This run uses the ASAP7 PDK with modified .lib files. The gates' delay, capacitance and power values were changed, so the results differ from those of the original ASAP7. The other PDK files (.lef, .gds, wire RC) are unchanged.

<file path="src/rtl/credential_matcher.sv">
// credential_matcher: scans the ID/password ROM word stream and reports a match after the full table.
// Optional lockout after MAX_FAILS consecutive failed checks: define CREDENTIAL_LOCKOUT_EN.
module credential_matcher #(
  parameter int NUM_RECORDS = 16,
  parameter int TIMEOUT_CYC = 64,
  parameter int MAX_FAILS   = 3
) (
  input  logic        Clk,
  input  logic        Reset,
  input  logic        Check,
  input  logic [31:0] UserId,
  input  logic [31:0] UserPw,
  input  logic [31:0] WordIn,
  input  logic        WordValid,
  output logic        StartOut,
  output logic        Busy,
  output logic        Done,
  output logic        Match,
  output logic        TimeoutErr,
  output logic        Locked
);
  localparam int RW = $clog2(NUM_RECORDS + 1);
  localparam int SW = $clog2(TIMEOUT_CYC + 1);

  typedef enum logic [2:0] {S_IDLE, S_REQ, S_WAIT_ID, S_WAIT_PW, S_DONE} state_t;

  state_t        state_reg;
  logic [31:0]   id_reg;
  logic [31:0]   pw_reg;
  logic          id_hit_reg;
  logic          found_reg;
  logic          start_reg;
  logic          busy_reg;
  logic          done_reg;
  logic          match_reg;
  logic          timeout_reg;
  logic [RW-1:0] rec_reg;
  logic [SW-1:0] stall_reg;
  logic          locked_w;
  logic          pw_hit;
  logic          stall_expired;

  assign pw_hit        = id_hit_reg && (WordIn == pw_reg);
  assign stall_expired = (stall_reg == SW'(TIMEOUT_CYC - 1));

  always_ff @(posedge Clk or negedge Reset) begin
    if (!Reset) begin
      state_reg   <= S_IDLE;
      id_reg      <= '0;
      pw_reg      <= '0;
      id_hit_reg  <= 1'b0;
      found_reg   <= 1'b0;
      start_reg   <= 1'b0;
      busy_reg    <= 1'b0;
      done_reg    <= 1'b0;
      match_reg   <= 1'b0;
      timeout_reg <= 1'b0;
      rec_reg     <= '0;
      stall_reg   <= '0;
    end else begin
      start_reg <= 1'b0;
      done_reg  <= 1'b0;
      case (state_reg)
        S_IDLE: begin
          if (Check && !locked_w) begin
            id_reg      <= UserId;
            pw_reg      <= UserPw;
            match_reg   <= 1'b0;
            timeout_reg <= 1'b0;
            found_reg   <= 1'b0;
            rec_reg     <= '0;
            start_reg   <= 1'b1;
            busy_reg    <= 1'b1;
            state_reg   <= S_REQ;
          end
        end
        S_REQ: begin
          stall_reg <= '0;
          state_reg <= S_WAIT_ID;
        end
        S_WAIT_ID, S_WAIT_PW: begin
          if (WordValid) begin
            stall_reg <= '0;
            if (state_reg == S_WAIT_ID) begin
              id_hit_reg <= (WordIn == id_reg);
              state_reg  <= S_WAIT_PW;
            end else begin
              rec_reg <= rec_reg + 1'b1;
              if (rec_reg == RW'(NUM_RECORDS - 1)) begin
                // Result is committed on the way into DONE so it is valid in the Done cycle.
                match_reg <= found_reg | pw_hit;
                done_reg  <= 1'b1;
                state_reg <= S_DONE;
              end else begin
                found_reg <= found_reg | pw_hit;
                state_reg <= S_WAIT_ID;
              end
            end
          end else if (stall_expired) begin
            timeout_reg <= 1'b1;
            match_reg   <= 1'b0;
            done_reg    <= 1'b1;
            state_reg   <= S_DONE;
          end else begin
            stall_reg <= stall_reg + 1'b1;
          end
        end
        S_DONE: begin
          busy_reg  <= 1'b0;
          state_reg <= S_IDLE;
        end
        default: state_reg <= S_IDLE;
      endcase
    end
  end

`ifdef CREDENTIAL_LOCKOUT_EN
  localparam int FW = $clog2(MAX_FAILS + 1);
  logic [FW-1:0] fails_reg;
  logic          locked_reg;

  // Timeouts leave the fail count untouched; only real mismatches count.
  always_ff @(posedge Clk or negedge Reset) begin
    if (!Reset) begin
      fails_reg  <= '0;
      locked_reg <= 1'b0;
    end else if (done_reg && !timeout_reg) begin
      if (match_reg) begin
        fails_reg <= '0;
      end else if (!locked_reg) begin
        fails_reg <= fails_reg + 1'b1;
        if (fails_reg == FW'(MAX_FAILS - 1))
          locked_reg <= 1'b1;
      end
    end
  end

  assign locked_w = locked_reg;
`else
  localparam int unused_max_fails = MAX_FAILS;
  assign locked_w = 1'b0;
`endif

  assign StartOut   = start_reg;
  assign Busy       = busy_reg;
  assign Done       = done_reg;
  assign Match      = match_reg;
  assign TimeoutErr = timeout_reg;
  assign Locked     = locked_w;
endmodule
</file>
<file path="config.mk">
export PLATFORM = asap7
export DESIGN_NAME = credential_matcher
export DESIGN_NICKNAME = d
export VERILOG_FILES = /design/src/rtl/credential_matcher.sv
export SDC_FILE = /design/constraint.sdc
export NUM_CORES = 1
export LEC_CHECK = 0
export BUFFER_PORTS_ARGS = -buffer_cell BUFx2_ASAP7_75t_R
export CAP_MARGIN = 30
export CORE_UTILIZATION = 40
export CORNER = TC
export CTS_CLUSTER_DIAMETER = 30
export DETAILED_ROUTE_END_ITERATION = 10
export GPL_ROUTABILITY_DRIVEN = 0
export HOLD_SLACK_MARGIN = 8.0
export PLACE_DENSITY = 0.7
export SYNTH_ARGS = -nofsm -noshare
export SYNTH_HDL_FRONTEND = slang
export SYNTH_SLANG_ARGS = --single-unit
export TC_NLDM_LIB_FILES = /design/modified/asap7sc7p5t_AO_RVT_TT_nldm_211120.lib /design/modified/asap7sc7p5t_INVBUF_RVT_TT_nldm_220122.lib /design/modified/asap7sc7p5t_OA_RVT_TT_nldm_211120.lib /design/modified/asap7sc7p5t_SIMPLE_RVT_TT_nldm_211120.lib /design/modified/asap7sc7p5t_SEQ_RVT_TT_nldm_220123.lib
</file>
<file path="constraint.sdc">
# times in ps, capacitances in fF
create_clock -name Clk -period 385 [get_ports Clk]
set_input_delay 77 -clock Clk [delete_from_list [all_inputs] [get_ports Clk]]
set_output_delay 77 -clock Clk [all_outputs]
set_load 2 [all_outputs]
</file>
<file path="asap7_excerpts/config.mk">
# Excerpt of asap7/config.mk
# The design's config.mk overrides what is set with ?=.
export DONT_USE_CELLS          = *x1p*_ASAP7* *xp*_ASAP7*
export DONT_USE_CELLS          += SDF* ICG*
export IO_PLACER_H             ?= M4
export IO_PLACER_V             ?= M5
export MIN_ROUTING_LAYER       ?= M2
export MIN_CLK_ROUTING_LAYER   ?= M4
export MAX_ROUTING_LAYER       ?= M7
</file>
<file path="asap7_excerpts/tech.lef">
# Excerpt of asap7/lef/asap7_tech_1x_201209.lef
LAYER M2
  TYPE ROUTING ;
  DIRECTION HORIZONTAL ;
  WIDTH 0.018 ;
  PITCH 0.045 0.036 ;
END M2
LAYER M3
  TYPE ROUTING ;
  DIRECTION VERTICAL ;
  PITCH 0.036 ;
  WIDTH 0.018 ;
END M3
LAYER M4
  TYPE ROUTING ;
  DIRECTION HORIZONTAL ;
  PITCH 0.048 ;
  WIDTH 0.024 ;
END M4
LAYER M5
  TYPE ROUTING ;
  DIRECTION VERTICAL ;
  PITCH 0.048 ;
  WIDTH 0.024 ;
END M5
LAYER M6
  TYPE ROUTING ;
  DIRECTION HORIZONTAL ;
  PITCH 0.064 ;
  WIDTH 0.032 ;
END M6
LAYER M7
  TYPE ROUTING ;
  DIRECTION VERTICAL ;
  PITCH 0.064 ;
  WIDTH 0.032 ;
  TYPE ROUTING ;
  DIRECTION VERTICAL ;
END M7
# Excerpt of asap7/lef/asap7sc7p5t_28_R_1x_220121a.lef
SITE asap7sc7p5t
  CLASS CORE ;
  SIZE 0.054 BY 0.270 ;
END asap7sc7p5t
</file>
<file path="asap7_excerpts/setRC.tcl">
# Excerpt of asap7/setRC.tcl
# Resistance in kohm and capacitance in fF, per um of wire. Final timing uses extracted values instead.
set_layer_rc -layer M2 -resistance 4.62311E-02 -capacitance 1.84542E-01
set_layer_rc -layer M3 -resistance 3.63251E-02 -capacitance 1.53955E-01
set_layer_rc -layer M4 -resistance 2.03083E-02 -capacitance 1.89434E-01
set_layer_rc -layer M5 -resistance 1.93005E-02 -capacitance 1.71593E-01
set_layer_rc -layer M6 -resistance 1.18619E-02 -capacitance 1.76146E-01
set_layer_rc -layer M7 -resistance 1.25311E-02 -capacitance 1.47030E-01
set_wire_rc -signal -resistance 3.23151E-02 -capacitance 1.73323E-01
set_wire_rc -clock -resistance 5.13971E-02 -capacitance 1.44549E-01
</file>
<file path="asap7_excerpts/modified/cells.lib">
/* modified .lib: these are not the original PDK's values */
/* An excerpt, not the whole library; the values are the modified ones that the flow read. Cells:
   for some kinds of gate, the type with the most instances after synthesis of the first run. Some
   cells of the worst setup path after layout of the first run are included. Delay tables are given
   for some arcs of that path, cut to the rows and columns near its slews and loads. Of an arc's
   conditions, only those that set its delay on the path are kept. The other tables are samples, cut
   to their first index points. Units and nominal conditions, the same in each file, are given once.
   Everything else is left out. */
/* /design/modified/asap7sc7p5t_AO_RVT_TT_nldm_211120.lib (modified) */
library (asap7sc7p5t_AO_RVT_TT_nldm_211120) {
  delay_model : table_lookup;
  capacitive_load_unit (1,ff);
  leakage_power_unit : "1pW";
  time_unit : "1ps";
  voltage_unit : "1V";
  input_threshold_pct_fall : 50;
  input_threshold_pct_rise : 50;
  nom_voltage : 0.7;
  output_threshold_pct_fall : 50;
  output_threshold_pct_rise : 50;
  slew_lower_threshold_pct_fall : 10;
  slew_lower_threshold_pct_rise : 10;
  slew_upper_threshold_pct_fall : 90;
  slew_upper_threshold_pct_rise : 90;
  lu_table_template (delay_template_7x7_x1) {
    variable_1 : input_net_transition;
    variable_2 : total_output_net_capacitance;
  }
  power_lut_template (power_template_7x7_x1) {
    variable_1 : input_transition_time;
    variable_2 : total_output_net_capacitance;
  }
  cell (AO21x1_ASAP7_75t_R) {
    area : 0.08748;
    leakage_power () {
      value : 90.9998;
    }
    pin (Y) {
      direction : output;
      function : "(A1 * A2) + (B)";
      max_capacitance : 46.08;
      internal_power () {
        related_pin : "B";
        when : "(!A1 * !A2)";
        rise_power (power_template_7x7_x1) {
          index_1 ("5, 10");
          index_2 ("0.72, 1.44");
          values ( \
            "0.108147, 0.112485", \
            "0.103696, 0.107789" \
          );
        }
      }
    }
    pin (A1) {
      direction : input;
      capacitance : 0.689471;
      rise_capacitance : 0.689471;
      fall_capacitance : 0.678874;
    }
    pin (A2) {
      direction : input;
      capacitance : 0.706825;
      rise_capacitance : 0.706825;
      fall_capacitance : 0.706316;
    }
    pin (B) {
      direction : input;
      capacitance : 0.707714;
      rise_capacitance : 0.699992;
      fall_capacitance : 0.707714;
    }
  }
  cell (AO21x2_ASAP7_75t_R) {
    area : 0.10206;
    pin (Y) {
      direction : output;
      function : "(A1 * A2) + (B)";
      max_capacitance : 92.16;
      timing () {
        related_pin : "A1";
        timing_sense : positive_unate;
        timing_type : combinational;
        cell_rise (delay_template_7x7_x1) {
          index_1 ("20, 40");
          index_2 ("1.44, 2.88");
          values ( \
            "47.789, 55.1319", \
            "55.508, 63.044" \
          );
        }
      }
    }
    pin (A1) {
      direction : input;
      capacitance : 0.68986;
      rise_capacitance : 0.68986;
      fall_capacitance : 0.68047;
    }
    pin (A2) {
      direction : input;
      capacitance : 0.709032;
      rise_capacitance : 0.709032;
      fall_capacitance : 0.708534;
    }
    pin (B) {
      direction : input;
      capacitance : 0.709833;
      rise_capacitance : 0.700855;
      fall_capacitance : 0.709833;
    }
  }
}
/* /design/modified/asap7sc7p5t_INVBUF_RVT_TT_nldm_220122.lib (modified) */
library (asap7sc7p5t_INVBUF_RVT_TT_nldm_211120) {
  lu_table_template (delay_template_7x7_x1) {
    variable_1 : input_net_transition;
    variable_2 : total_output_net_capacitance;
  }
  cell (BUFx2_ASAP7_75t_R) {
    area : 0.0729;
    leakage_power () {
      value : 117.326;
    }
    pin (Y) {
      direction : output;
      function : "A";
      max_capacitance : 92.16;
      timing () {
        related_pin : "A";
        timing_sense : positive_unate;
        timing_type : combinational;
        cell_rise (delay_template_7x7_x1) {
          index_1 ("5, 10");
          index_2 ("1.44, 2.88, 5.76");
          values ( \
            "22.1094, 26.4382, 34.2385", \
            "24.4303, 28.6681, 36.6114" \
          );
        }
      }
    }
    pin (A) {
      direction : input;
      capacitance : 0.609078;
      rise_capacitance : 0.609078;
      fall_capacitance : 0.609022;
    }
  }
  cell (INVx1_ASAP7_75t_R) {
    area : 0.04374;
    leakage_power () {
      value : 41.9502;
    }
    pin (Y) {
      direction : output;
      function : "!A";
      max_capacitance : 46.08;
      timing () {
        related_pin : "A";
        timing_sense : negative_unate;
        timing_type : combinational;
        cell_rise (delay_template_7x7_x1) {
          index_1 ("5, 10");
          index_2 ("0.72, 1.44");
          values ( \
            "9.87722, 14.073", \
            "12.4401, 16.6107" \
          );
        }
      }
    }
    pin (A) {
      direction : input;
      capacitance : 0.595131;
      rise_capacitance : 0.595131;
      fall_capacitance : 0.594861;
    }
  }
}
/* /design/modified/asap7sc7p5t_OA_RVT_TT_nldm_211120.lib (modified) */
library (asap7sc7p5t_OA_RVT_TT_nldm_211120) {
  lu_table_template (delay_template_7x7_x1) {
    variable_1 : input_net_transition;
    variable_2 : total_output_net_capacitance;
  }
  cell (OA21x2_ASAP7_75t_R) {
    area : 0.10206;
    leakage_power () {
      value : 81.7981;
    }
    pin (Y) {
      direction : output;
      function : "(A1 * B) + (A2 * B)";
      max_capacitance : 92.16;
      timing () {
        related_pin : "A1";
        timing_sense : positive_unate;
        timing_type : combinational;
        cell_rise (delay_template_7x7_x1) {
          index_1 ("5, 10");
          index_2 ("1.44, 2.88, 5.76");
          values ( \
            "23.1384, 27.184, 34.2057", \
            "24.8068, 28.8496, 35.8626" \
          );
        }
      }
    }
    pin (A1) {
      direction : input;
      capacitance : 0.54359;
      rise_capacitance : 0.536202;
      fall_capacitance : 0.54359;
    }
    pin (A2) {
      direction : input;
      capacitance : 0.573193;
      rise_capacitance : 0.572246;
      fall_capacitance : 0.573193;
    }
    pin (B) {
      direction : input;
      capacitance : 0.561201;
      rise_capacitance : 0.561201;
      fall_capacitance : 0.553809;
    }
  }
}
/* /design/modified/asap7sc7p5t_SIMPLE_RVT_TT_nldm_211120.lib (modified) */
library (asap7sc7p5t_SIMPLE_RVT_TT_nldm_211120) {
  lu_table_template (delay_template_7x7_x1) {
    variable_1 : input_net_transition;
    variable_2 : total_output_net_capacitance;
  }
  power_lut_template (power_template_7x7_x1) {
    variable_1 : input_transition_time;
    variable_2 : total_output_net_capacitance;
  }
  cell (AND4x1_ASAP7_75t_R) {
    area : 0.10206;
    leakage_power () {
      value : 47.9065;
    }
    pin (Y) {
      direction : output;
      function : "(A * B * C * D)";
      max_capacitance : 46.08;
      timing () {
        related_pin : "C";
        timing_sense : positive_unate;
        timing_type : combinational;
        cell_rise (delay_template_7x7_x1) {
          index_1 ("10, 20, 40");
          index_2 ("0.72, 1.44, 2.88");
          values ( \
            "46.7309, 53.1621, 63.9831", \
            "49.558, 55.9852, 66.7955", \
            "54.7383, 61.2258, 72.0914" \
          );
        }
      }
    }
    pin (A) {
      direction : input;
      capacitance : 0.523266;
      rise_capacitance : 0.522247;
      fall_capacitance : 0.523266;
    }
    pin (B) {
      direction : input;
      capacitance : 0.486218;
      rise_capacitance : 0.486218;
      fall_capacitance : 0.476229;
    }
    pin (C) {
      direction : input;
      capacitance : 0.483388;
      rise_capacitance : 0.483388;
      fall_capacitance : 0.471759;
    }
    pin (D) {
      direction : input;
      capacitance : 0.499646;
      rise_capacitance : 0.499646;
      fall_capacitance : 0.488226;
    }
  }
  cell (NAND2x1_ASAP7_75t_R) {
    area : 0.08748;
    leakage_power () {
      value : 88.4984;
    }
    pin (Y) {
      direction : output;
      function : "(!A) + (!B)";
      max_capacitance : 46.08;
      timing () {
        related_pin : "A";
        timing_sense : negative_unate;
        timing_type : combinational;
        cell_rise (delay_template_7x7_x1) {
          index_1 ("5, 10");
          index_2 ("0.72, 1.44");
          values ( \
            "10.896, 14.0084", \
            "12.6971, 15.9117" \
          );
        }
      }
    }
    pin (A) {
      direction : input;
      capacitance : 1.11891;
      rise_capacitance : 1.11891;
      fall_capacitance : 1.07799;
    }
    pin (B) {
      direction : input;
      capacitance : 1.11907;
      rise_capacitance : 1.11739;
      fall_capacitance : 1.11907;
    }
  }
  cell (NOR2x1_ASAP7_75t_R) {
    area : 0.08748;
    leakage_power () {
      value : 37.7489;
    }
    pin (Y) {
      direction : output;
      function : "(!A * !B)";
      max_capacitance : 46.08;
      timing () {
        related_pin : "A";
        timing_sense : negative_unate;
        timing_type : combinational;
        cell_rise (delay_template_7x7_x1) {
          index_1 ("5, 10, 20");
          index_2 ("0.72, 1.44");
          values ( \
            "12.4398, 16.2004", \
            "14.4552, 18.2454", \
            "17.655, 21.8725" \
          );
        }
      }
    }
    pin (A) {
      direction : input;
      capacitance : 1.22166;
      rise_capacitance : 1.17577;
      fall_capacitance : 1.22166;
    }
    pin (B) {
      direction : input;
      capacitance : 1.24096;
      rise_capacitance : 1.24096;
      fall_capacitance : 1.23795;
    }
  }
  cell (OR3x1_ASAP7_75t_R) {
    area : 0.08748;
    leakage_power () {
      value : 66.187;
    }
    pin (Y) {
      direction : output;
      function : "(A) + (B) + (C)";
      max_capacitance : 46.08;
      timing () {
        related_pin : "A";
        timing_sense : positive_unate;
        timing_type : combinational;
        cell_rise (delay_template_7x7_x1) {
          index_1 ("5, 10");
          index_2 ("0.72, 1.44");
          values ( \
            "14.9013, 18.3288", \
            "16.778, 20.1991" \
          );
        }
      }
    }
    pin (A) {
      direction : input;
      capacitance : 0.632915;
      rise_capacitance : 0.632915;
      fall_capacitance : 0.630671;
    }
    pin (B) {
      direction : input;
      capacitance : 0.591776;
      rise_capacitance : 0.579665;
      fall_capacitance : 0.591776;
    }
    pin (C) {
      direction : input;
      capacitance : 0.592082;
      rise_capacitance : 0.578841;
      fall_capacitance : 0.592082;
    }
  }
  cell (TIEHIx1_ASAP7_75t_R) {
    area : 0.04374;
    leakage_power () {
      value : 0.42088;
    }
    pin (H) {
      direction : output;
      function : "1";
    }
  }
  cell (XOR2x2_ASAP7_75t_R) {
    area : 0.16038;
    leakage_power () {
      value : 191.436;
    }
    pin (Y) {
      direction : output;
      function : "(A * !B) + (!A * B)";
      max_capacitance : 92.16;
      timing () {
        related_pin : "A";
        timing_sense : negative_unate;
        timing_type : combinational;
        when : "B";
        cell_rise (delay_template_7x7_x1) {
          index_1 ("40, 80");
          index_2 ("1.44, 2.88, 5.76");
          values ( \
            "61.2415, 66.7542, 76.2011", \
            "72.0894, 77.5733, 87.0032" \
          );
        }
      }
      internal_power () {
        related_pin : "B";
        when : "!A";
        rise_power (power_template_7x7_x1) {
          index_1 ("5, 10");
          index_2 ("1.44, 2.88");
          values ( \
            "0.215884, 0.222636", \
            "0.212829, 0.219953" \
          );
        }
      }
    }
    pin (A) {
      direction : input;
      capacitance : 0.90242;
      rise_capacitance : 0.822364;
      fall_capacitance : 0.90242;
    }
    pin (B) {
      direction : input;
      capacitance : 0.95259;
      rise_capacitance : 0.95259;
      fall_capacitance : 0.94505;
    }
  }
}
/* /design/modified/asap7sc7p5t_SEQ_RVT_TT_nldm_220123.lib (modified) */
library (asap7sc7p5t_SEQ_RVT_TT_nldm_220123) {
  lu_table_template (delay_template_7x7) {
    variable_1 : input_net_transition;
    variable_2 : total_output_net_capacitance;
  }
  power_lut_template (passive_power_template_7x1) {
    variable_1 : input_transition_time;
  }
  cell (DFFASRHQNx1_ASAP7_75t_R) {
    area : 0.37908;
    leakage_power () {
      value : 147.163;
    }
    pin (QN) {
      direction : output;
      function : "IQN";
      max_capacitance : 46.08;
      timing () {
        related_pin : "CLK";
        timing_sense : non_unate;
        timing_type : rising_edge;
        cell_fall (delay_template_7x7) {
          index_1 ("10, 20, 40");
          index_2 ("1.44, 2.88, 5.76");
          values ( \
            "90.984, 104.797, 125.209", \
            "96.0897, 109.905, 130.321", \
            "104.7, 118.52, 138.942" \
          );
        }
      }
    }
    pin (CLK) {
      direction : input;
      capacitance : 0.513818;
      rise_capacitance : 0.513818;
      fall_capacitance : 0.511817;
      internal_power () {
        when : "(!D * !RESETN * !SETN * !QN)";
        rise_power (passive_power_template_7x1) {
          index_1 ("5, 10");
          values ( \
            "0.432563, 0.427855" \
          );
        }
      }
    }
    pin (D) {
      direction : input;
      capacitance : 0.623464;
      rise_capacitance : 0.623464;
      fall_capacitance : 0.620218;
    }
    pin (RESETN) {
      direction : input;
      capacitance : 0.821167;
      rise_capacitance : 0.821167;
      fall_capacitance : 0.81843;
    }
    pin (SETN) {
      direction : input;
      capacitance : 1.19819;
      rise_capacitance : 1.19574;
      fall_capacitance : 1.19819;
    }
    ff (IQN,IQNN) {
      clear : "!SETN";
      clocked_on : "CLK";
      next_state : "!D";
      preset : "!RESETN";
    }
  }
}
</file>
# results with the modified .lib
---- After elaboration in Yosys (flattened, before gate mapping) ----
Cells that the tools add are included.
operators by class
  add/subtract/negate cells ............... 2
  reduce and logical (&&, ||, !) cells .... 15
  equal/unequal tests ..................... 18
  bitwise logic cells ..................... 1
  mux-type cells .......................... 35
operators with widths
  cell                   number
  $eq A32 B32 Y1         2
  $mux W1                18
  $mux W3                5
  $mux W5                3
  $mux W7                2
  $pmux W7 S2            1
  $ne A2 B2 Y1 const B   6
  $ne A3 B3 Y1 const B   4
  $pmux W5 S2            1
  $reduce_and A5 Y1      2
  $pmux W3 S3            1
  $pmux W1 S2            4
  $reduce_and A2 Y1      4
  $reduce_and A4 Y1      2
  $add A7 B1 Y7 const B  1
  $eq A7 B6 Y1 const B   1
  $eq A3 B2 Y1 const B   2
  $reduce_bool A2 Y1     3
  $add A5 B1 Y5 const B  1
  $eq A5 B4 Y1 const B   1
  $eq A3 B1 Y1 const B   1
  $eq A3 B3 Y1 const B   1
  $logic_not A3 Y1       1
  $reduce_and A3 Y1      1
  3 further kinds        3
word-level totals
  word-level logic and storage cells ...... 83
  output and inout bits ................... 6
  input port bits ......................... 100
  flip-flop bits (word level) ............. 86

---- Longest topological paths before layout ----
Gate-level depths: netlist of the first run.
  depth after elaboration ................. 7
  gate-level depth with buffers ........... 6
  gate-level depth less buffers ........... 5

---- Worst setup path before layout of the first run ----
OpenSTA, ideal clock, no wires.
  path kind ............................... reg-to-reg
  start point ............................. register state_reg[0]
  end point ............................... register id_reg[12]
  cell stages (with the launch flop) ...... 7
  data arrival time ....................... 397.0 ps
  setup time .............................. 42.3 ps
  path slack .............................. -54.3 ps
  data required time ...................... 342.7 ps
  path buffers ............................ 2
  clock period less this slack ............ 439.3 ps
  cell sequence ........................... DFFASRHQNx1 AND3x1 NAND2x2 INVx2 BUFx2 BUFx2 AO21x1
between the ends
  cells in the longest elaborated chain, start to end .. 2
RTL lines
  element                      line  source
  start: declaration           27    state_t state_reg;
  start signal: assignment     48    state_reg <= S_IDLE;
  start signal: assignment     74    state_reg <= S_REQ;
  start signal: assignment     79    state_reg <= S_WAIT_ID;
  $logic_not A3 Y1             63    case (state_reg)
  $reduce_and A2 Y1 (no line)  -
  end signal: assignment       66    id_reg <= UserId;
  end: declaration             28    logic [31:0] id_reg;
Every way passes these cells.
A chain may end at the register's enable or synchronous reset.

---- Worst setup path in the final report of the first run ----
  start point ............................. register pw_reg[8]
  end point ............................... register match_reg (netlist: Match)
between the ends
  cells in the longest elaborated chain, start to end .. 7
RTL lines
  element                   line  source
  start: declaration        29    logic [31:0] pw_reg;
  start signal: assignment  67    pw_reg <= UserPw;
  $eq A32 B32 Y1            43    assign pw_hit = id_hit_reg && (WordIn == pw_reg);
  $logic_and A1 B1 Y1       43
  $or A1 B1 Y1              91    match_reg <= found_reg | pw_hit;
  $mux W1                   89    if (rec_reg == RW'(NUM_RECORDS - 1)) begin
  $mux W1                   84    if (state_reg == S_WAIT_ID) begin
  $mux W1                   82    if (WordValid) begin
  $pmux W1 S2               63
  end signal: assignment    91
  end: declaration          35    logic match_reg;
Every way passes these cells. The select of a mux whose other input is x is not followed.

---- Cells and area after synthesis of the first run, for the excerpt's cell types ----
instances and area
  cell type                      number  area (um^2)
  DFFASRHQNx1                    86      32.601
  AO21x1                         74      6.474
  NOR2x1                         67      5.861
  XOR2x2                         55      8.821
  INVx1                          15      0.656
  OA21x2                         14      1.429
  BUFx2                          13      0.948
  AND4x1                         11      1.123
  NAND2x1                        10      0.875
  OR3x1                          7       0.612
  AO21x2                         1       0.102
  TIEHIx1                        1       0.044
  types not in the excerpt (23)  66      7.086
  total                          420     66.631

---- Slew, load and delay along the final worst setup path of the first run ----
With extracted wires. A load is pins plus wire; the timer also models wire resistance, so a delay can differ from the table's value at that load.
launch
  path kind ............................... reg-to-reg
  launch clock arrival .................... 88.3 ps
arc by arc
  cell type    arc        transitions   input wire delay (ps)  slew at the input (ps)  fanout  load capacitance (fF)  arc delay (ps)  arrival at the output (ps)
  DFFASRHQNx1  CLK -> QN  rise -> fall  0.0                    34.1                    2       1.81                   105.6           193.9
  XOR2x2       A -> Y     fall -> rise  0.2                    47.0                    1       0.67                   60.2            254.3
  AND4x1       C -> Y     rise -> rise  0.1                    14.3                    1       1.15                   51.7            306.1
  AND5x1       A -> Y     rise -> rise  0.2                    28.2                    1       0.78                   62.5            368.7
  AND5x1       B -> Y     rise -> rise  0.1                    26.2                    2       1.34                   68.0            436.8
  AO21x2       A1 -> Y    rise -> rise  0.1                    33.3                    1       0.76                   49.4            486.2
end of the path
  data arrival time ....................... 486.3 ps
  data required time ...................... 446.8 ps
  path slack .............................. -39.5 ps

# results with the modified .lib
==> impl_metrics.toml, run 1 <==
[floorplan]
die_width_um = 14.9
rows = 47
starting_density_of_the_core_pct = 40.9
floorplan.die.height_um = 14.9
top_ports = 106
placeableCoreArea_um2 = 163
floorplan.die_area_um2 = 222

[global_routing]
grt_util_all_layers_pct = 8.42
pin_count_of_the_biggest_net_entering_global_routing = 38
wire_length_of_the_first_global_routing_pass_um = 2380
vias_in_the_first_global_route = 4749
grt.overflow.total = 0

[synthesis]
synth.largest_area_cell = "DFFASRHQNx1"
yosysWarningCount = 1
synthTopCellsByCount = "DFFASRHQNx1 (86), AO21x1 (74), NOR2x1 (67)"
dominant_combinational_cell_family_by_area_after_synthesis = "simple AND/OR/NAND/NOR gates"
synth_simple_gate_area_share_pct = 17.5
synth_fa_ha_area_share_pct = 0
mappedNetlistArea_um2 = 66.6
register_area_share_after_synthesis_pct = 48.9
avgSynthCellArea_um2 = 0.159
yosys.cell_count.top_type = "DFFASRHQNx1"
synth.area.top_cells = "DFFASRHQNx1 (49%), XOR2x2 (13%), AO21x1 (9.7%), NOR2x1 (8.8%), OA21x2 (2.1%)"
dominant_register_cell_in_the_synthesized_netlist = "DFFASRHQNx1"
synth.ff_latch_count = 86
yosys.area_share.xor_xnor_pct = 13.5
synthDominantCellAreaShare_pct = 48.9
netlist-cell-type-count = 35
netlist_instances = 420
synth_compound_gate_area_share_pct = 16.5
async_set_or_reset_register_ratio_after_synthesis_pct = 100

[detailed_routing]
final_antenna_net_count = 0
via_total_after_detailed_routing = 4971
route.detailed.wl_per_inst_um = 1.91
m3_length_um = 759
m4WireLength_um = 167
pre_antenna_drt_iters = 4
wl_m2_um = 531
initial_drc_count = 115
avgViaCountPerCell = 6.24
drt_drc_violations_left = 0
totalWireLength_um = 1520

[setup_path]
worstPathArrival_ps = 486
reg2reg_slack_ps = -39
timing.reg2reg.worst_path_depth = 5
crit_path_start_kind = "register"
worst_path_dominant_cell_family = "simple AND/OR/NAND/NOR gates"
endpoint_kind = "register"
crit_cells = 5
critical_path_required_ps = 447
crit_path_end = "Match"
rr_endpoint = "Match"
r2r_start = "pw_reg[8]"
crit_path_top_delay_cell = "DFFASRHQNx1"
crit_chain = "XOR2x2 > AND4x1 > AND5x1 > AND5x1 > AO21x2"
critPathLaunch = "pw_reg[8]"
number_of_buffer_and_inverter_stages_on_the_critical_path = 0
crit_path_frequent_cell = "AND5x1"
critical_path.max_stage_delay_ps = 106
cp_max_fo = 2
worstSetupPathType = "reg -> reg"

[min_path]
hold_path_class = "in -> async"

[cts]
clk-insertion-delay-late_ps = 88
cts_buffers = 9
cts_sinks = 86
path_clk_slew_ps = 34
h-tree-depth = 3
clk_root_buffer_cell = "BUFx4"
clockBufferDepth = 2
tritoncts = "done"

[sta]
period_minus_ws_final_ps = 424
rsz0062_at_grt = "true"
hold_slack_ps = 16.1
clock_skew_ps = 5.40
timing.final.ws_setup_ps = -39.5
min_period_over_period_pct = 110
max_freq_ghz = 2.36
worstMarginPinSlew_ps = 167
final-max-slew-violation-count = 0
report.final.setup_viol = 5
maxSlewHeadroom_pct = 47.9
hold_violation_count_in_the_final_report = 0

[place]
hpwl_um = 1220
io_buffers = 104
dp_worst_setup_slack_ps = -39.2
placed_cells_incl_taps = 769
dpl-instance-area_um2 = 87.5

[finish]
post-route-cell-area_um2 = 90.3
area_growth_from_synthesis_to_layout_pct = 35.5
n_fill_cell = 808
layout.nets = 799
finalCoreUtilization_pct = 55.4
proportion_of_layout_cells_with_a_drive_suffix_above_1_pct = 43.7
antenna_cells = 0
post_layout_nonfiller_instances = 796

[run]
max_cap_violations = 0

[status]
failed_checks = "setup timing"
run_status = "complete, but fails checks"

[power_and_ir_drop]
power_per_cell_area_mw_per_mm2 = 21400
p_leak_nw = 44.7
vdd.ir_drop.worst_mv = 4.78
==> power by group <==
group,total [mW],switching (mW),internal (mW),leakage (nW)
Clock,0.173,0.0917,0.0814,1.13
Sequential,0.765,0.0971,0.668,7.35
Combinational,0.990,0.328,0.662,36.2
==> worst min path at each step <==
stage / from / endpoint / cells after the start
CTS: Reset / rec_reg[1] / 2
global route: UserPw[28] / pw_reg[28] / 2
detailed placement: Reset / rec_reg[1] / 1
finish: Reset / state_reg[0] / 2
floorplan: Reset / Busy / 0
global placement: Reset / rec_reg[0] / 1
==> area by class of cell <==
type | instances | area, um^2 | share of cell area (%)
clock buffers | 9 | 0.919 | 1.02
clock inverters | 5 | 0.292 | 0.323
inverters | 19 | 1.01 | 1.11
multi-input cells | 296 | 31.9 | 35.3
flip-flops and latches | 86 | 32.6 | 36.1
well taps | 94 | 2.74 | 3.04
tie cells | 87 | 3.81 | 4.22
repair buffers | 199 | 16.9 | 18.7
repair inverters | 1 | 0.102 | 0.113
==> layout by cell type (no fill, tap or decap), types with 3 or more instances in the layout <==
cell,instances
BUFx2,106
DFFASRHQNx1,86
TIEHIx1,86
BUFx3,77
AO21x1,74
NOR2x1,67
XOR2x2,55
INVx1,18
BUFx6f,15
OA21x2,14
AND4x1,11
NAND2x1,10
BUFx4,9
OAI21x1,8
OR3x1,7
AND3x1,7
AND5x1,7
AND2x2,4
OA211x2,4
INVx4,3
OR4x1,3
OR2x2,3
OA22x2,3
AOI21x1,3
AO32x1,3
==> cells by family (layout without fill, tap and decap cells) <==
group / Yosys count / after routing
AO/OA/AOI/OAI: 113 / 113
flip-flops: 86 / 86
buffers and inverters: 36 / 233
other: 2 / 87
XOR/XNOR: 56 / 56
AND/OR/NAND/NOR: 127 / 127
==> timing repair <==
item | CTS | global route
resized for setup | 3 | 5
setup endpoints to repair | 66 | 14
setup buffers | 3 | 6
hold buffers | 3 | 0
pin swaps | 7 | 9
endpoints found under the hold margin | 37 | 0
cloned | 1 | 0
==> stage by stage <==
| stage | power (mW) | TNS, ps |
|---|---|---|
| finish | 1.93 | -126 |
| detailed placement | 1.72 | -295 |
| global route | 1.97 | -190 |
| floorplan | 1.43 | -81.9 |
| CTS | 1.90 | -94.2 |
| global placement | 1.71 | -77.2 |
==> routing by layer <==
| layer | vias up | part of all wire, % | global-route usage [%] |
|---|---|---|---|
| M7 | - | 0 | 0 |
| M6 | 0 | 0 | 0 |
| M5 | 0 | 4.1 | 3.05 |
| M4 | 62 | 11 | 2.97 |
| M3 | 322 | 50 | 17.0 |
| M2 | 2693 | 35 | 18.3 |
| M1 | 1894 | - | - |
==> worst register-to-register path, stage delays in order (launching register included) <==
cell and delay, ps:
DFFASRHQNx1 106, XOR2x2 60, AND4x1 52, AND5x1 63
AND5x1 68, AO21x2 49
Note: power is estimated with default switching activity, not from simulation.
==> inputs of run 2 (changes only) <==
- GPL_TIMING_DRIVEN: unset -> 0
# results with the modified .lib
==> run 2 against run 1 <==
Net effect: the flow still finishes with violations (setup timing); via count unchanged; combinational power rose by 6%; wire length up 7.1%; sequential power increased by 3.8%; power grew 8.7%; sequential share of layout area is 1.4 points lower; final area grew 4.2%; critical path depth unchanged; worst hold slack got worse by 1.2 ps; largest cell class is now multi-input combinational cells; largest power group unchanged.
==> impl_metrics.toml, run 2 (same netlist as run 1, synthesis figures left out) <==
[cts]
h-tree-depth = 3
clockBufferDepth = 2
tritoncts = "done"
cts_buffers = 9
clk_root_buffer_cell = "BUFx4"
path_clk_slew_ps = 37
cts_sinks = 86
clk-insertion-delay-late_ps = 91

[place]
dpl-instance-area_um2 = 82.3
dp_worst_setup_slack_ps = -66.6
io_buffers = 104
hpwl_um = 1190

[global_routing]
pin_count_of_the_biggest_net_entering_global_routing = 43
vias_in_the_first_global_route = 4644
grt_util_all_layers_pct = 8.54
grt.overflow.total = 0
wire_length_of_the_first_global_routing_pass_um = 2370

[power_and_ir_drop]
sw_pwr_mw = 0.566
seq_power_share_pct = 37.9
power_report.internal_total_mw = 1.53
share_clk_of_total_power_pct = 11.9
sw_frac_of_total_pct = 27.0
vdd.ir_drop.worst_mv = 5.57
power_per_cell_area_mw_per_mm2 = 22300
p_leak_nw = 52.8
comb_power_share_pct = 50.2
totalPowerFinal_mw = 2.10

[finish]
area_growth_from_synthesis_to_layout_pct = 41.2
post-route-cell-area_um2 = 94.1
mostFrequentLayoutCells = "BUFx2 (113), DFFASRHQNx1 (86), TIEHIx1 (86), AO21x1 (74), XOR2x2 (55)"
antenna_cells = 0
final_common_cell = "BUFx2"
proportion_of_layout_cells_with_a_drive_suffix_above_1_pct = 45.0
layout.nets = 771

[sta]
report.final.setup_viol = 61
final-max-slew-violation-count = 0
clock_skew_ps = 6.44
max_freq_ghz = 2.25
worstMarginPinSlew_ps = 88.5
hold_violation_count_in_the_final_report = 0
period_minus_ws_final_ps = 445
rsz0062_at_grt = "true"
min_period_over_period_pct = 115
timing.final.ws_setup_ps = -59.6
maxSlewHeadroom_pct = 72.3

[detailed_routing]
m4WireLength_um = 185
initial_drc_count = 132
final_antenna_net_count = 0
avgViaCountPerCell = 6.46
m3_length_um = 828
route.detailed.wl_per_inst_um = 2.12
totalWireLength_um = 1630
wl_m2_um = 563
via_total_after_detailed_routing = 4971
pre_antenna_drt_iters = 4
drt_drc_violations_left = 0

[setup_path]
critical_path_required_ps = 447
worstPathArrival_ps = 507
crit_path_start_kind = "register"
worstSetupPathType = "reg -> reg"
cp_max_fo = 2
endpoint_kind = "register"

[floorplan]
floorplan.die_area_um2 = 222
top_ports = 106
die_width_um = 14.9
rows = 47
placeableCoreArea_um2 = 163
floorplan.die.height_um = 14.9
starting_density_of_the_core_pct = 40.9

[status]
run_status = "complete, but fails checks"
failed_checks = "setup timing"

[min_path]
hold_path_class = "in -> reg"

[run]
max_cap_violations = 0
-- run 2: final timing paths --
check	start	depth (start not counted)	slack [ps]	to
min in group asynchronous	Reset	3	20	rec_reg[1]
min reg2reg	stall_reg[6]	2	95	stall_reg[6]
max in group asynchronous	Reset	3	310	id_reg[1]
max	pw_reg[2]	5	-60	Match
min	UserPw[18]	2	15	pw_reg[18]
max reg2reg	pw_reg[2]	5	-60	Match
-- run 2: stage by stage --
| stage | std cells | TNS, ps | hold WS (ps) | utilization, % |
|---|---|---|---|---|
| after global placement | 703 | -1986 | 98.4 | 50.0 |
| after CTS | 744 | -509 | 12.9 | 53.3 |
| after floorplan | 505 | -81.9 | 44.8 | - |
| after global routing | 770 | -918 | 7.79 | 57.7 |
| after detailed placement | 705 | -2000 | 81.9 | 50.5 |
| final | 770 | -552 | 14.9 | 57.7 |
-- run 2: routing by layer --
layer	vias up	track usage (%)	share of wire, %
M1	1840	-	-
M2	2743	18.0	35
M3	331	17.4	51
M4	57	3.97	11
M5	0	2.43	3.2
M6	0	0	0
M7	-	0	0
-- run 2: repair_timing --
item / 4_1_cts / 5_1_grt
pin swaps: 23 / 29
hold endpoints to repair: 14 / 5
resized for setup: 23 / 79
gates cloned: 3 / 10
hold buffers: 4 / 5
setup buffers: 16 / 12
endpoints found under the setup margin: 73 / 72
-- run 2: power by group through the flow --
stage / clock network, mW / logic [mW] / registers, mW
4_1_cts: 0.251 / 0.831 / 0.782
3_3_place_gp: 0 / 0.726 / 0.801
5_1_grt: 0.259 / 1.08 / 0.800
2_1_floorplan: 0 / 0.639 / 0.788
3_5_place_dp: 0 / 0.738 / 0.802
6_report: 0.249 / 1.05 / 0.794
-- run 2: final cells by class --
class / count / area [um^2]
repair inverters: 1 / 0.190
inverters: 19 / 1.08
plain buffers: 16 / 3.54
repair buffers: 155 / 14.9
flip-flops and latches: 86 / 32.6
clock buffers: 12 / 1.59
multi-input cells: 296 / 33.2
tie cells: 87 / 3.81
well taps: 94 / 2.74
fillers: 769 / 69.0
clock inverters: 4 / 0.365
-- run 2: critical path: stages, from the launching register on --
cell	delay, ps
DFFASRHQNx1	112
XOR2x2	66
AND4x1	52
AND5x1	68
AND5x2	68
AO21x2	50
==> inputs of run 3 (changes only) <==
- PLACE_DENSITY: 0.7 -> unset
- PLACE_DENSITY_LB_ADDON: unset -> 0.3
# results with the modified .lib
==> run 3 against run 2 <==
Net effect: the run still ends with setup timing unresolved; first-iteration DRC count fell by 42%; utilization rose by 0.56 points; clock power fell by 3%; worst hold slack improved by 0.82 ps; final area rose by 0.98%; clock skew fell by 0.26 ps; wire length rose by 0.61%; cell count fell by 0.65%; combinational power rose by 4%.
==> impl_metrics.toml, run 3 (same netlist as run 1, synthesis figures left out) <==
[status]
run_status = "complete, but fails checks"
failed_checks = "setup timing"

[floorplan]
floorplan.die_area_um2 = 222
top_ports = 106
floorplan.die.height_um = 14.9
placeableCoreArea_um2 = 163
starting_density_of_the_core_pct = 40.9
rows = 47
die_width_um = 14.9

[sta]
hold_violation_count_in_the_final_report = 0
final-max-slew-violation-count = 0
worstMarginPinSlew_ps = 84.6
rsz0062_at_grt = "true"
max_freq_ghz = 2.24
period_minus_ws_final_ps = 446
report.final.setup_viol = 65
setup_total_negative_slack_ps = -1282
min_period_over_period_pct = 116
timing.final.ws_setup_ps = -61.1
maxSlewHeadroom_pct = 73.6
clock_skew_ps = 6.18

[finish]
post_layout_nonfiller_instances = 765
n_fill_cell = 799
area_taken_by_multi_input_logic_gates_um2 = 34.1
antenna_cells = 0
layout.nets = 767
mostFrequentLayoutCells = "BUFx2 (108), DFFASRHQNx1 (86), TIEHIx1 (86), AO21x1 (74), XOR2x2 (55)"
area_growth_from_synthesis_to_layout_pct = 42.5
register_cell_area_after_layout_um2 = 32.6
proportion_of_layout_cells_with_a_drive_suffix_above_1_pct = 47.1
post-route-cell-area_um2 = 95.0
final_common_cell = "BUFx2"

[run]
max_cap_violations = 0

[place]
dpl-instance-area_um2 = 82.4
placed_cells_incl_taps = 705
dp_worst_setup_slack_ps = -64.5
hpwl_um = 1190
io_buffers = 104

[detailed_routing]
avgViaCountPerCell = 6.42
via_total_after_detailed_routing = 4909
wl_m2_um = 554
route.detailed.wl_per_inst_um = 2.14
m3_length_um = 861
pre_antenna_drt_iters = 3
drt_drc_violations_left = 0
totalWireLength_um = 1640
m4WireLength_um = 153
initial_drc_count = 77
final_antenna_net_count = 0

[cts]
clk-insertion-delay-late_ps = 91
path_clk_slew_ps = 37
cts_buffers = 9
h-tree-depth = 3
tritoncts = "done"
clockBufferDepth = 2
clk_root_buffer_cell = "BUFx4"
cts_sinks = 86

[setup_path]
crit_path_start_kind = "register"
crit_path_top_delay_cell = "DFFASRHQNx1"
crit_path_frequent_cell = "AND5x1"
critical_path_required_ps = 447
critical_path.max_stage_delay_ps = 112
worstSetupPathType = "reg -> reg"
crit_chain = "XOR2x2 > AND4x1 > AND5x1 > AND5x1 > AO21x2"
endpoint_kind = "register"
cp_max_fo = 2
worstPathArrival_ps = 508

[global_routing]
pin_count_of_the_biggest_net_entering_global_routing = 40
grt_util_all_layers_pct = 8.54
vias_in_the_first_global_route = 4804
wire_length_of_the_first_global_routing_pass_um = 2400
grt.overflow.total = 0

[power_and_ir_drop]
power_per_cell_area_mw_per_mm2 = 22500
p_leak_nw = 54.0
totalPowerFinal_mw = 2.14
vdd.ir_drop.worst_mv = 5.46

[min_path]
hold_path_class = "in -> reg"
run 3: area by class of cell:
cell class / instances / area share [%]
Multi-Input combinational cell: 296 / 35.9
Sequential cell: 86 / 34.3
Timing Repair Buffer: 150 / 15.6
Buffer: 17 / 4.01
Tie cell: 87 / 4.01
Tap cell: 94 / 2.89
Clock buffer: 12 / 1.67
Inverter: 19 / 1.17
Clock inverter: 3 / 0.230
Timing Repair inverter: 1 / 0.200
run 3: per-stage QoR:
| step | utilization (%) | hold slack (ps) |
|---|---|---|
| after floorplan | - | 44.8 |
| after global placement | 50.0 | 98.4 |
| after detailed placement | 50.5 | 77.7 |
| after CTS | 52.7 | 15.0 |
| after global routing | 58.2 | 8.43 |
| final | 58.2 | 15.7 |
run 3: final timing paths:
path	from	endpoint	slack, ps	cells past startpoint
worst max register to register	pw_reg[23]	Match	-61	5
max in group asynchronous	Reset	id_reg[20]	266	4
min in group asynchronous	Reset	rec_reg[0]	22	3
worst min-delay path	UserPw[14]	pw_reg[14]	16	2
worst max-delay path	pw_reg[23]	Match	-61	5
worst min register to register	stall_reg[6]	stall_reg[6]	96	2
run 3: critical path, delay by kind of cell, from the launching register on:
kind | cells | cell delay [ps]
AO/OA/AOI/OAI | 1 | 53
XOR/XNOR | 1 | 62
AND/OR/NAND/NOR | 3 | 191
flip-flops | 1 | 112
run 3: what timing repair did:
| action | 4_1_cts | 5_1_grt |
|---|---|---|
| gates resized for setup | 10 | 110 |
| cloned | 0 | 15 |
| setup buffers | 12 | 14 |
| hold buffers | 4 | 0 |
| hold endpoints to repair | 11 | 0 |
| setup endpoints to repair | 73 | 68 |
| pin swaps | 10 | 40 |
run 3: report_power, final:
part | leakage (nW) | switching, mW | internal, mW
clock network | 1.96 | 0.0986 | 0.144
registers | 7.35 | 0.134 | 0.668
logic | 44.7 | 0.351 | 0.744
run 3: routing by layer:
metal | part of all wire [%] | track usage [%] | vias to the layer above
M5 | 4.3 | 3.51 | 0
M2 | 34 | 17.9 | 2674
M1 | - | - | 1831
M4 | 9.3 | 2.58 | 70
M3 | 53 | 17.7 | 334
M7 | 0 | 0 | -
M6 | 0 | 0 | 0
